<file path="config.mk">
export PLATFORM = asap7
export DESIGN_NAME = alu_pipe
export DESIGN_NICKNAME = d
export VERILOG_FILES = /design/src/rtl/alu_pkg.sv /design/src/rtl/alu_core.sv /design/src/rtl/alu_pipe.sv
export SDC_FILE = /design/constraint.sdc
export NUM_CORES = 1
export LEC_CHECK = 0
export ABC_AREA = 1
export ABC_CLOCK_PERIOD_IN_PS = 265
export BUFFER_PORTS_ARGS = -buffer_cell BUFx2_ASAP7_75t_R
export CAP_MARGIN = 5
export CORE_MARGIN = 1
export CORE_UTILIZATION = 30
export CORNER = BC
export DETAILED_ROUTE_END_ITERATION = 12
export GPL_TIMING_DRIVEN = 0
export MAX_ROUTING_LAYER = M5
export PLACE_DENSITY = 0.51
export SLEW_MARGIN = 40
export SYNTH_ARGS = -nofsm -noshare
export SYNTH_HDL_FRONTEND = slang
export SYNTH_SLANG_ARGS = --single-unit
export TNS_END_PERCENT = 20
</file>
<file path="constraint.sdc">
# times in ps, capacitances in fF
create_clock -name clk -period 265 [get_ports clk]
set_input_delay 26.5 -clock clk [delete_from_list [all_inputs] [get_ports clk]]
set_output_delay 26.5 -clock clk [all_outputs]
set_load 3 [all_outputs]
</file>
<file path="src/rtl/alu_pkg.sv">
// -----------------------------------------------------------------------------
// alu_pkg
// Shared constants for the pipelined ALU: opcode encodings and the bit
// positions of the four status flags carried alongside every result.
// No ports (package).
// -----------------------------------------------------------------------------
package alu_pkg;

    // Width of the encodings below; the datapath may use a different
    // opcode width and size-casts these constants to match.
    localparam int OPC_W = 6;

    localparam logic [OPC_W-1:0] OP_ADD = 6'b100000;
    localparam logic [OPC_W-1:0] OP_SUB = 6'b100010;
    localparam logic [OPC_W-1:0] OP_AND = 6'b100100;
    localparam logic [OPC_W-1:0] OP_OR  = 6'b100101;
    localparam logic [OPC_W-1:0] OP_XOR = 6'b100110;
    localparam logic [OPC_W-1:0] OP_NOR = 6'b100111;
    localparam logic [OPC_W-1:0] OP_SRL = 6'b000010;
    localparam logic [OPC_W-1:0] OP_SRA = 6'b000011;

    // flags = {overflow, carry, negative, zero}
    localparam int NB_FLAGS   = 4;
    localparam int FLAG_ZERO  = 0;
    localparam int FLAG_NEG   = 1;
    localparam int FLAG_CARRY = 2;
    localparam int FLAG_OVF   = 3;

endpackage : alu_pkg

</file>
<file path="src/rtl/alu_core.sv">
// -----------------------------------------------------------------------------
// alu_core
// Purely combinational ALU evaluated between the operand stage and the
// result stage of alu_pipe.
//
// Ports:
//   a_i       operand A
//   b_i       operand B (also the unsigned shift amount for SRL/SRA)
//   opcode_i  operation select
//   result_o  computed result
//   flags_o   {overflow, carry, negative, zero}
//   err_o     1 when opcode_i is not a recognised operation
// -----------------------------------------------------------------------------
module alu_core
    import alu_pkg::*;
#(
    parameter int NB_OPERANDO = 8,
    parameter int NB_OPCODE   = 6
) (
    input  logic [NB_OPERANDO-1:0] a_i,
    input  logic [NB_OPERANDO-1:0] b_i,
    input  logic [NB_OPCODE-1:0]   opcode_i,
    output logic [NB_OPERANDO-1:0] result_o,
    output logic [NB_FLAGS-1:0]    flags_o,
    output logic                   err_o
);

    localparam int MSB = NB_OPERANDO - 1;

    localparam logic [NB_OPCODE-1:0] C_ADD = NB_OPCODE'(OP_ADD);
    localparam logic [NB_OPCODE-1:0] C_SUB = NB_OPCODE'(OP_SUB);
    localparam logic [NB_OPCODE-1:0] C_AND = NB_OPCODE'(OP_AND);
    localparam logic [NB_OPCODE-1:0] C_OR  = NB_OPCODE'(OP_OR);
    localparam logic [NB_OPCODE-1:0] C_XOR = NB_OPCODE'(OP_XOR);
    localparam logic [NB_OPCODE-1:0] C_NOR = NB_OPCODE'(OP_NOR);
    localparam logic [NB_OPCODE-1:0] C_SRL = NB_OPCODE'(OP_SRL);
    localparam logic [NB_OPCODE-1:0] C_SRA = NB_OPCODE'(OP_SRA);

    // Operand width expressed in operand-wide arithmetic; NB_OPERANDO always
    // fits because 2**NB_OPERANDO > NB_OPERANDO.
    localparam logic [NB_OPERANDO-1:0] SHIFT_LIMIT = NB_OPERANDO'(NB_OPERANDO);

    // One extra bit so the top bit is the carry-out (ADD) or the borrow (SUB).
    logic [NB_OPERANDO:0]   sum_w;
    logic [NB_OPERANDO:0]   diff_w;
    logic                   shift_big_w;
    logic [NB_OPERANDO-1:0] srl_w;
    logic [NB_OPERANDO-1:0] sra_w;

    logic [NB_OPERANDO-1:0] res_c;
    logic                   carry_c;
    logic                   ovf_c;
    logic                   err_c;

    assign sum_w  = {1'b0, a_i} + {1'b0, b_i};
    assign diff_w = {1'b0, a_i} - {1'b0, b_i};

    // The full shift amount is honoured: anything at or beyond the operand
    // width drains the value completely (zeros, or sign copies for SRA).
    assign shift_big_w = (b_i >= SHIFT_LIMIT);
    assign srl_w = shift_big_w ? '0 : (a_i >> b_i);
    assign sra_w = shift_big_w ? {NB_OPERANDO{a_i[MSB]}}
                               : NB_OPERANDO'($signed(a_i) >>> b_i);

    always_comb begin
        res_c   = '0;
        carry_c = 1'b0;
        ovf_c   = 1'b0;
        err_c   = 1'b0;
        case (opcode_i)
            C_ADD: begin
                res_c   = sum_w[MSB:0];
                carry_c = sum_w[NB_OPERANDO];
                // Same-sign operands producing a different-sign result.
                ovf_c   = (a_i[MSB] == b_i[MSB]) && (sum_w[MSB] != a_i[MSB]);
            end
            C_SUB: begin
                res_c   = diff_w[MSB:0];
                carry_c = diff_w[NB_OPERANDO];
                // Opposite-sign operands where the result sign leaves A's.
                ovf_c   = (a_i[MSB] != b_i[MSB]) && (diff_w[MSB] != a_i[MSB]);
            end
            C_AND: res_c = a_i & b_i;
            C_OR:  res_c = a_i | b_i;
            C_XOR: res_c = a_i ^ b_i;
            C_NOR: res_c = ~(a_i | b_i);
            C_SRL: res_c = srl_w;
            C_SRA: res_c = sra_w;
            default: begin
                // Result stays zero, so the zero flag alone ends up set.
                err_c = 1'b1;
            end
        endcase
    end

    always_comb begin
        flags_o             = '0;
        flags_o[FLAG_ZERO]  = (res_c == '0);
        flags_o[FLAG_NEG]   = res_c[MSB];
        flags_o[FLAG_CARRY] = carry_c;
        flags_o[FLAG_OVF]   = ovf_c;
    end

    assign result_o = res_c;
    assign err_o    = err_c;

endmodule : alu_core

</file>
<file path="src/rtl/alu_pipe.sv">
// -----------------------------------------------------------------------------
// alu_pipe
// Two-stage pipelined ALU with valid/ready flow control on both sides.
// Stage 1 registers the operands and opcode; alu_core evaluates them and
// stage 2 registers result, flags and err together.
//
// Ports:
//   clk        clock, rising edge
//   reset      asynchronous active-high reset
//   dato_a     operand A
//   dato_b     operand B / shift amount
//   opcode     operation select
//   in_valid   upstream offers an operation
//   in_ready   block accepts the offered operation this cycle
//   out        registered result
//   flags      registered {overflow, carry, negative, zero}
//   err        registered illegal-opcode indication
//   out_valid  out/flags/err hold a result
//   out_ready  downstream consumes the result this cycle
//
// Handshake: a transfer happens on a rising edge where valid && ready are
// both high. in_ready never depends on in_valid; out_valid never depends on
// out_ready. Once out_valid is high, out/flags/err hold steady until the
// result is consumed. Both stages advance together, so a consume and an
// accept in the same cycle keep streaming at one operation per cycle.
// -----------------------------------------------------------------------------
module alu_pipe
    import alu_pkg::*;
#(
    parameter int NB_OPERANDO = 8,
    parameter int NB_OPCODE   = 6
) (
    input  logic                   clk,
    input  logic                   reset,
    input  logic [NB_OPERANDO-1:0] dato_a,
    input  logic [NB_OPERANDO-1:0] dato_b,
    input  logic [NB_OPCODE-1:0]   opcode,
    input  logic                   in_valid,
    output logic                   in_ready,
    output logic [NB_OPERANDO-1:0] out,
    output logic [NB_FLAGS-1:0]    flags,
    output logic                   err,
    output logic                   out_valid,
    input  logic                   out_ready
);

    // Stage 1: operands
    logic                   s1_valid_q;
    logic [NB_OPERANDO-1:0] s1_a_q;
    logic [NB_OPERANDO-1:0] s1_b_q;
    logic [NB_OPCODE-1:0]   s1_op_q;

    // Stage 2: result
    logic                   out_valid_q;
    logic [NB_OPERANDO-1:0] out_q;
    logic [NB_FLAGS-1:0]    flags_q;
    logic                   err_q;

    // Combinational compute feeding stage 2
    logic [NB_OPERANDO-1:0] out_d;
    logic [NB_FLAGS-1:0]    flags_d;
    logic                   err_d;

    logic s2_load;
    logic s1_load;

    // Stage 2 can take a new value when it is empty or being drained;
    // stage 1 can when it is empty or is moving into stage 2.
    assign s2_load = !out_valid_q || out_ready;
    assign s1_load = !s1_valid_q || s2_load;

    // Held low while reset is asserted so nothing is offered acceptance
    // from a pipeline that is being cleared.
    assign in_ready = !reset && s1_load;

    alu_core #(
        .NB_OPERANDO (NB_OPERANDO),
        .NB_OPCODE   (NB_OPCODE)
    ) u_core (
        .a_i      (s1_a_q),
        .b_i      (s1_b_q),
        .opcode_i (s1_op_q),
        .result_o (out_d),
        .flags_o  (flags_d),
        .err_o    (err_d)
    );

    always_ff @(posedge clk or posedge reset) begin
        if (reset) begin
            s1_valid_q <= 1'b0;
            s1_a_q     <= '0;
            s1_b_q     <= '0;
            s1_op_q    <= '0;
        end else if (s1_load) begin
            s1_valid_q <= in_valid;
            if (in_valid) begin
                s1_a_q  <= dato_a;
                s1_b_q  <= dato_b;
                s1_op_q <= opcode;
            end
        end
    end

    always_ff @(posedge clk or posedge reset) begin
        if (reset) begin
            out_valid_q <= 1'b0;
            out_q       <= '0;
            flags_q     <= '0;
            err_q       <= 1'b0;
        end else if (s2_load) begin
            out_valid_q <= s1_valid_q;
            // Data registers only move with a real operation, so a bubble
            // leaves the last result visible (but not valid).
            if (s1_valid_q) begin
                out_q   <= out_d;
                flags_q <= flags_d;
                err_q   <= err_d;
            end
        end
    end

    assign out       = out_q;
    assign flags     = flags_q;
    assign err       = err_q;
    assign out_valid = out_valid_q;

endmodule : alu_pipe

</file>
==> qor.yml, run 1 <==
route:
  drtIter0Drc: 21
  drcViolationCount: 0
  ant_nets: 0
  totalWireLength_mm: 1.272
  dr.pass1.iters: 3
  dr_total_vias: 4190
  post_drt_wl_per_cell_microns: 1.841
  vias_per_cell: 6.064
yosys:
  synth-seq-cells: 36
  synth_area_leaders: "DFFASRHQNx1 24%, NOR2x1 10%, NAND2x1 9.5%"
  ys_async_sr_fraction_pct: 100.0
  yosys-top-cells-count: "68 x NOR2x1, 62 x NAND2x1, 61 x INVx1"
  yosys_warnings: 1
  synth_largest_area_cell: "DFFASRHQNx1"
  synth_seq_area_share_pct: 23.80
  synth_area_per_cell_sq_um: 0.1177
  synth_top_area_share_pct: 23.80
  synth_cell_types: 39
  yosysMostFrequentCell: "NOR2x1"
  synthFlopType: "DFFASRHQNx1"
  synth_cells: 487
  syn-cell-area_sq_um: 57.34
layout:
  layout-drive-gt1-share_pct: 27.92
  area_growth_pct: 17.75
  fillers: 977
  multiInputGateArea_sq_um: 37.54
  design_area_sq_um: 67.52
  num_antenna_cells: 0
  seqCellArea_sq_um: 13.65
  fin_cells: 691
  nets: 620
hold_path:
  worstHoldStart: "opcode[1]"
  hp-class: "primary input to register"
  whs_path_depth: 3
run_status:
  violations: "negative setup slack"
  status: "finished with violations"
grt:
  grt_pass1_vias: 3960
  grt_pass1_wl_mm: 2.048
  grt_remaining_overflow: 0
  track_usage_pct: 8.518
  grt_max_degree: 38
timing:
  hold_viol: 0
  slew_violations: 0
  fmax_mhz: 3598
  finalSetupViolCount: 2
  tightest_slew_ps: 124.5
  slew-limit-headroom_pct: 61.08
  fin_ws_ps: -12.92
  post-route-period-util_pct: 104.9
  grt_setup_unrepaired: "yes"
  skew_ps: 2.411
  finalCriticalPeriod_ps: 277.9
floorplan:
  fp.dieH_microns: 15.83
  row_count: 50
  die_w_microns: 15.83
  die-area_sq_um: 250.4
  pin_count: 41
  initial_core_util_pct: 30.85
  design.core.area_sq_um: 185.9
setup_path:
  r2r_start: "s1_b_q[0]"
  cp_slowest_cell: "DFFASRHQNx1"
  cp.depth: 16
  crit_type: "register to register"
  cp-end-kind: "register"
  worstPathRequired_ps: 294
  crit_family: "adder cells"
  arrival_ps: 307
  slowest_delay_ps: 43
  cp.buffers_inverters: 4
  startpoint: "s1_b_q[0]"
  worstPathCellList: "BUFx6f, INVx6, AND2x4, FAx1, INVx1, FAx1, MAJx2, AOI21x1, BUFx3, OAI21x1, NOR2x1, NOR3x1, NAND2x1, NOR3x1, NAND3x1, OAI21x1"
  crit_path_start_kind: "register"
  reg2regPathDepth: 16
  cp_max_fo: 3
power:
  peakVddDrop_mv: 2.820
  p_per_area_mw_per_mm2: 13730
  p_leak_nw: 37.68
cts:
  cts.sinks: 36
  clockBufferDepth: 2
  clock_latency_ps: 43
  cts.clk_slew.worst_paths_ps: 18
  cts_buffers: 5
  cts_root_buffer: "BUFx4"
  tritoncts: "done"
  htree_levels: 2
placement:
  gp_congestion: 0.6326
  dp_hpwl_mm: 1.078
  numPortBuffers: 40
  placed_cells: 662
  place_area_sq_um: 64.87
flow_run:
  cap_violations: 0
routing by layer:
| metal | share of wire [%] | wire length [microns] | GRT usage (%) | vias up |
|---|---|---|---|---|
| M1 | - | - | - | 1700 |
| M2 | 44 | 564 | 15.92 | 2323 |
| M3 | 48 | 612 | 12.95 | 149 |
| M4 | 6.2 | 79 | 1.876 | 18 |
| M5 | 1.3 | 16 | 0.9749 | 0 |
| M6 | 0 | 0 | - | 0 |
| M7 | 0 | 0 | - | - |
layout by cell type (no fill, tap or decap), types with 2 or more instances in the layout:
cell / count
MAJx2: 2
AND2x2: 16
BUFx4f: 3
AND3x1: 24
XOR2x2: 2
BUFx8: 2
AO21x1: 35
NOR2x2: 11
NAND2x2: 8
OAI22x1: 2
INVx3: 3
INVx2: 11
XNOR2x2: 3
INVx1: 59
NOR2x1: 68
AOI22x1: 2
BUFx3: 18
TIEHIx1: 36
INVx6: 2
BUFx2: 55
OA21x2: 9
BUFx6f: 7
FAx1: 4
NAND3x1: 18
AOI21x1: 27
OAI21x1: 39
DFFASRHQNx1: 36
BUFx4: 5
NOR3x1: 9
NAND2x1: 62
tightest hold or removal path: cells and delay by family:
| family | cells | cell delay [ps] |
|---|---|---|
| AOI/OAI and AO/OA | 1 | 12 |
| buffers and inverters | 1 | 10 |
| and+or+nand+nor | 1 | 10 |
final timing paths:
check,end,slack (ps)
worst max register to register,flags[0],-13
worst min register to register,flags[2],40
worst max-delay path,flags[0],-13
max in group asynchronous,s1_a_q[3],230
min in group asynchronous,flags[3],5
worst min-delay path,s1_op_q[1],3
state kept, by name (all words and copies together) (netlist names):
register	count
s1_a_q	8
out	7
s1_valid_q	1
flags	4
s1_op_q	6
s1_b_q	8
err	1
out_valid	1
cell type report:
class,count,share of cell area (%)
multi-input combinational,351,55.60
sequential,36,20.21
timing repair buffer,61,6.932
inverter,76,5.658
tap,100,4.319
buffer,23,3.693
tie,36,2.332
clock buffer,7,1.123
clock inverter,1,0.1296
repair_timing:
item | 4_1_cts | 5_1_grt
hold buffers | 5 | 0
gates resized for setup | 3 | 0
pin swaps | 11 | 3
setup endpoints to repair | 7 | 5
setup buffers | 15 | 1
endpoints found under the hold margin | 4 | 0
cells by family after synthesis:
family	share of synthesized area, %
other	0.07628
AND/OR/NAND/NOR	39.46
adder cells (fa/ha/maj)	1.882
buffers and inverters	10.76
flip-flops	23.80
XOR/XNOR	2.009
AO/OA/AOI/OAI	22.02
metrics by stage:
stage | hold WS, ps | power [mW] | setup WS [ps] | util, % | setup TNS, ps
finish | 2.888 | 0.9268 | -12.92 | 36.32 | -24.23
CTS | 1.935 | 0.9322 | -14.54 | 36.27 | -26.34
global route | 0.4911 | 0.9670 | -25.37 | 36.32 | -55.72
global placement | 35.77 | 0.7635 | -40.20 | 34.89 | -125.0
detailed placement | 35.95 | 0.7659 | -42.65 | 34.89 | -131.8
floorplan | 22.16 | 0.6916 | -16.17 | - | -33.79
power by group:
group          internal [mW]  leakage, nW  switching, mW
Sequential             0.203         4.09         0.0259
Clock                 0.0692        0.641         0.0728
Combinational          0.216         32.9          0.339
Total                  0.489         37.7          0.438
(Power assumes the default switching activity.)
==> inputs of run 2 (changes only) <==
- CELL_PAD_IN_SITES_DETAIL_PLACEMENT: unset -> 1
- CELL_PAD_IN_SITES_GLOBAL_PLACEMENT: unset -> 2
- PLACE_DENSITY: 0.51 -> 0.7
==> run 2 against run 1 <==
Net effect: highest routed layer unchanged; clock skew is 0.058 ps higher; sequential share of layout area hardly changed; final area hardly changed; via count is 1.3% lower; wire length is 8.2% higher; cell count is 0.14% lower; the flow still finishes with violations (negative setup slack); die area stayed put; non-clock buffer count is 1 lower; setup slack worse by 1.3 ps.
==> qor.yml, run 2 (synthesis gave the netlist of run 1 again) <==
grt:
  grt_pass1_vias: 4122  # was 3,960
  grt_max_degree: 38  # unchanged
  track_usage_pct: 9.188  # was 8.518%
  grt_remaining_overflow: 0  # unchanged
  grt_pass1_wl_mm: 2.185  # was 2.048 mm
route:
  wl_m3_microns: 663  # was 612 microns
  drcViolationCount: 0  # unchanged
  dr_total_vias: 4135  # was 4,190
  dr.pass1.iters: 3  # unchanged
  vias_per_cell: 5.993  # was 6.064
  post_drt_wl_per_cell_microns: 1.994  # was 1.841 microns
  route.m4.wl_microns: 69  # was 79 microns
  totalWireLength_mm: 1.376  # was 1.272 mm
  drt-m2-wl_microns: 628  # was 564 microns
  drtIter0Drc: 42  # was 21
  ant_nets: 0  # unchanged
power:
  peakVddDrop_mv: 3.025  # was 2.820 mV
  p_per_area_mw_per_mm2: 13920  # was 13,730 mW/mm^2
  p_leak_nw: 37.68  # about the same
placement:
  gp_congestion: 0.5996  # was 0.6326
  numPortBuffers: 40  # unchanged
  pre_cts_ws_ps: -42.55  # was -42.65 ps
  dp_hpwl_mm: 1.160  # was 1.078 mm
timing:
  slew-limit-headroom_pct: 60.01  # was 61.08%
  hold_viol: 0  # unchanged
  slew_violations: 0  # unchanged
  grt_setup_unrepaired: "yes"  # unchanged
  finalSetupViolCount: 2  # unchanged
  fin_ws_ps: -14.25  # was -12.92 ps
  tns_ps: -16.99  # was -24.23 ps
  skew_ps: 2.469  # was 2.411 ps
  tightest_slew_ps: 128.0  # was 124.5 ps
  fmax_mhz: 3581  # was 3598 MHz
  finalCriticalPeriod_ps: 279.3  # was 277.9 ps
  post-route-period-util_pct: 105.4  # was 104.9%
cts:
  cts.sinks: 36  # unchanged
  cts_root_buffer: "BUFx4"  # unchanged
  cts.clk_slew.worst_paths_ps: 17  # was 18 ps
  cts_buffers: 5  # unchanged
  htree_levels: 2  # unchanged
  tritoncts: "done"  # unchanged
  clockBufferDepth: 2  # unchanged
  clock_latency_ps: 43  # about the same
setup_path:
  cp_max_fo: 3  # unchanged
  slowest_delay_ps: 44  # was 43 ps
  cp-end-kind: "register"  # unchanged
  crit_type: "register to register"  # unchanged
  worstPathCellList: "BUFx6f, INVx6, AND2x4, FAx1, INVx1, FAx1, MAJx2, AOI21x1, BUFx3, OAI21x1, NOR2x1, NOR3x1, NAND2x1, NOR3x1, NAND3x1, OAI21x1"  # unchanged
  cp_slowest_cell: "DFFASRHQNx1"  # unchanged
  worstPathRequired_ps: 294  # about the same
  arrival_ps: 308  # was 307 ps
  crit_path_start_kind: "register"  # unchanged
floorplan:
  fp.dieH_microns: 15.83  # unchanged
  design.core.area_sq_um: 185.9  # unchanged
  die_w_microns: 15.83  # unchanged
  pin_count: 41  # unchanged
  row_count: 50  # unchanged
  die-area_sq_um: 250.4  # unchanged
  initial_core_util_pct: 30.85  # unchanged
layout:
  final_common_cell: "NOR2x1"  # unchanged
  num_antenna_cells: 0  # unchanged
  final_util_pct: 36.30  # was 36.32%
  final_cell_mix: "68 x NOR2x1, 62 x NAND2x1, 59 x INVx1, 55 x BUFx2, 39 x OAI21x1"  # unchanged
  layout-drive-gt1-share_pct: 27.80  # was 27.92%
  nets: 619  # was 620
  multiInputGateArea_sq_um: 37.54  # unchanged
  fillers: 1192  # was 977
  seqCellArea_sq_um: 13.65  # unchanged
  area_growth_pct: 17.67  # was 17.75%
run_status:
  violations: "negative setup slack"  # unchanged
  status: "finished with violations"  # unchanged
flow_run:
  cap_violations: 0  # unchanged
hold_path:
  hp-class: "primary input to register"  # unchanged
==> run 2: critical path: cells and delay by family, from the launching register on <==
family,cells,cell delay (ps)
flip-flops,1,44
AND/OR/NAND/NOR,6,67
AO/OA/AOI/OAI,3,29
adder cells (fa/ha/maj),3,70
buffers and inverters,4,52
==> run 2: power by group <==
group          leakage (nW)  switching (mW)  internal (mW)  total [mW]
clock network         0.701          0.0761         0.0774       0.153
logic                  32.9           0.342          0.214       0.556
registers              4.09          0.0265          0.203       0.230
total                  37.7           0.444          0.495       0.939
==> run 2: stage by stage <==
step                      instances  instance area (sq um)  hold slack, ps  total power [mW]
final                           690                  67.48           3.336            0.9392
after global routing            690                  67.48           1.175            0.9797
after CTS                       690                  67.48           2.231            0.9474
after detailed placement        662                  64.87           35.92            0.7711
after global placement          662                  64.85           35.88            0.7665
after floorplan                 522                  59.02           22.16            0.6916
==> run 2: layer usage <==
metal,share of wire [%],GRT usage [%]
M5,1.0,0.8923
M2,46,17.42
M4,5.0,1.749
M3,48,14.09
M6,0,-
M7,0,-
==> run 2: worst paths after layout <==
| check | start | end | slack [ps] | depth (start not counted) |
|---|---|---|---|---|
| worst max register to register | s1_b_q[0] | flags[0] | -14 | 16 |
| worst max-delay path | s1_b_q[0] | flags[0] | -14 | 16 |
| worst min-delay path | dato_a[2] | s1_a_q[2] | 3 | 3 |
| worst min register to register | flags[2] | flags[2] | 40 | 1 |
| max in group asynchronous | reset | s1_b_q[4] | 228 | 2 |
| min in group asynchronous | reset | out[6] | 5 | 2 |
==> run 2: repair_timing <==
| item | CTS | global route |
|---|---|---|
| setup buffers | 15 | 0 |
| endpoints found under the setup margin | 7 | 4 |
| resized for setup | 3 | 0 |
| endpoints found under the hold margin | 4 | 0 |
| hold buffers | 5 | 0 |
| pin swaps | 8 | 2 |
==> run 2: layout make-up <==
class                      count  area share, %
timing repair buffer          60          6.806
clock inverter                 1         0.1080
multi-input combinational    351          55.64
sequential                    36          20.22
buffer                        23          3.695
clock buffer                   7          1.210
tie                           36          2.334
tap                          100          4.322
inverter                      76          5.661
==> inputs of run 3 (changes only) <==
- CELL_PAD_IN_SITES_GLOBAL_PLACEMENT: 2 -> 1
- MAX_ROUTING_LAYER: M5 -> unset
- PLACE_DENSITY: 0.7 -> 0.6
==> run 3 against run 2 <==
Net effect: the flow still finishes with violations (negative setup slack); clock power shrank 5%; die area did not move; non-clock buffer count is 3 lower; clock skew grew 0.50 ps; critical path type unchanged.
==> qor.yml, run 3 (synthesis gave the netlist of run 1 again) <==
run_status:
  status: "finished with violations"  # unchanged
  violations: "negative setup slack"  # unchanged
grt:
  grt_max_degree: 38  # unchanged
  track_usage_pct: 6.997  # was 9.188%
  grt_pass1_wl_mm: 2.174  # was 2.185 mm
  grt_remaining_overflow: 0  # unchanged
  grt_pass1_vias: 4093  # was 4,122
layout:
  fin_cells: 687  # was 690
  design_area_sq_um: 67.23  # was 67.48 sq um
  final_util_pct: 36.16  # was 36.30%
  layout-drive-gt1-share_pct: 27.60  # was 27.80%
  area_growth_pct: 17.24  # was 17.67%
  num_antenna_cells: 0  # unchanged
  final_common_cell: "NOR2x1"  # unchanged
  nets: 616  # was 619
  final_cell_mix: "67 x NOR2x1, 62 x NAND2x1, 59 x INVx1, 55 x BUFx2, 39 x OAI21x1"  # was 68 x NOR2x1, 62 x NAND2x1, 59 x INVx1, 55 x BUFx2, 39 x OAI21x1
cts:
  cts.clk_slew.worst_paths_ps: 17  # about the same
  cts_root_buffer: "BUFx4"  # unchanged
  clock_latency_ps: 44  # was 43 ps
  htree_levels: 2  # unchanged
  cts.sinks: 36  # unchanged
  cts_buffers: 5  # unchanged
  tritoncts: "done"  # unchanged
  clockBufferDepth: 2  # unchanged
timing:
  finalCriticalPeriod_ps: 280.8  # was 279.3 ps
  slew-limit-headroom_pct: 60.29  # was 60.01%
  hold_viol: 0  # unchanged
  tightest_slew_ps: 127.1  # was 128.0 ps
  skew_ps: 2.966  # was 2.469 ps
  fmax_mhz: 3562  # was 3581 MHz
  grt_setup_unrepaired: "yes"  # unchanged
  slew_violations: 0  # unchanged
  fin_ws_ps: -15.78  # was -14.25 ps
  finalSetupViolCount: 2  # unchanged
  post-route-period-util_pct: 106.0  # was 105.4%
setup_path:
  slowest_delay_ps: 44  # about the same
  cp-end-kind: "register"  # unchanged
  worstPathRequired_ps: 294  # about the same
  startpoint: "s1_b_q[0]"  # unchanged
  crit_path_start_kind: "register"  # unchanged
  arrival_ps: 310  # was 308 ps
  cp_slowest_cell: "DFFASRHQNx1"  # unchanged
  r2r_start: "s1_b_q[0]"  # unchanged
  cp_max_fo: 3  # unchanged
  crit_type: "register to register"  # unchanged
  worstPathCellList: "BUFx6f, INVx6, AND2x4, FAx1, INVx1, FAx1, MAJx2, AOI21x1, BUFx3, OAI21x1, NOR2x1, NOR3x1, NAND2x1, NOR3x1, NAND3x1, OAI21x1"  # unchanged
power:
  power_mw: 0.9277  # was 0.9392 mW
  p_leak_nw: 37.43  # was 37.68 nW
  peakVddDrop_mv: 3.104  # was 3.025 mV
  p_per_area_mw_per_mm2: 13800  # was 13,920 mW/mm^2
route:
  drtIter0Drc: 53  # was 42
  drcViolationCount: 0  # unchanged
  post_drt_wl_per_cell_microns: 2.000  # was 1.994 microns
  totalWireLength_mm: 1.374  # was 1.376 mm
  vias_per_cell: 6.006  # was 5.993
  dr_total_vias: 4126  # was 4,135
  dr.pass1.iters: 2  # was 3
  ant_nets: 0  # unchanged
floorplan:
  row_count: 50  # unchanged
  fp.dieH_microns: 15.83  # unchanged
  pin_count: 41  # unchanged
  design.core.area_sq_um: 185.9  # unchanged
  die-area_sq_um: 250.4  # unchanged
  die_w_microns: 15.83  # unchanged
  initial_core_util_pct: 30.85  # unchanged
placement:
  gp_congestion: 0.5587  # was 0.5996
  dp_hpwl_mm: 1.153  # was 1.160 mm
  numPortBuffers: 40  # unchanged
  place_area_sq_um: 64.87  # unchanged
  placed_cells: 662  # unchanged
flow_run:
  cap_violations: 0  # unchanged
hold_path:
  hp-class: "primary input to register"  # unchanged
  worstHoldStart: "dato_a[2]"  # unchanged
-- run 3: critical path: cells and delay by family (launching register included) --
family / cells / cell delay [ps]
adders and majority gates: 3 / 69
and+or+nand+nor: 6 / 68
buffers and inverters: 4 / 52
DFF: 1 / 44
AOI/OAI and AO/OA: 3 / 30
-- run 3: power breakdown --
group / internal, mW / switching (mW) / leakage [nW]
combinational: 0.212 / 0.340 / 32.7
sequential: 0.203 / 0.0271 / 4.09
clock: 0.0693 / 0.0764 / 0.641
-- run 3: metrics by stage --
stage / setup WS (ps) / TNS (ps) / hold slack [ps]
after floorplan: -16.17 / -33.79 / 22.16
after global placement: -41.72 / -130.5 / 35.87
after detailed placement: -44.82 / -147.3 / 36.05
after CTS: -15.86 / -15.99 / 2.006
after global routing: -24.69 / -39.60 / 0.6827
final: -15.78 / -17.31 / 2.753
-- run 3: cell type report --
type / count / area [sq um]
buffer: 23 / 2.493
clock buffer: 7 / 0.7582
clock inverter: 1 / 0.08748
fill: 1181 / 118.7
inverter: 76 / 3.820
multi-input combinational: 351 / 37.60
sequential: 36 / 13.65
tap: 100 / 2.916
tie: 36 / 1.575
timing repair buffer: 57 / 4.330
-- run 3: path summary, 6_finish.rpt --
kind | end | slack (ps) | depth (start not counted)
max in group asynchronous | s1_a_q[3] | 229 | 2
worst min-delay path | s1_a_q[2] | 3 | 3
worst max-delay path | flags[0] | -16 | 16
min in group asynchronous | flags[1] | 4 | 2
worst min register to register | flags[2] | 40 | 1
worst max register to register | flags[0] | -16 | 16
-- run 3: routing by layer --
metal  vias up  global-route usage (%)  wire, microns
M7           -                       0              0
M5           0                   1.024             14
M3         120                   14.05            670
M4          16                   1.988             80
M6           0                       0              0
M1        1692                       -              -
M2        2298                   16.80            608
-- run 3: repair_timing --
item | CTS | global route
hold buffers | 5 | 0
pin swaps | 11 | 1
gates cloned | 0 | 0
resized for setup | 3 | 1
endpoints found under the hold margin | 4 | 0
setup endpoints to repair | 7 | 5
setup buffers | 12 | 0
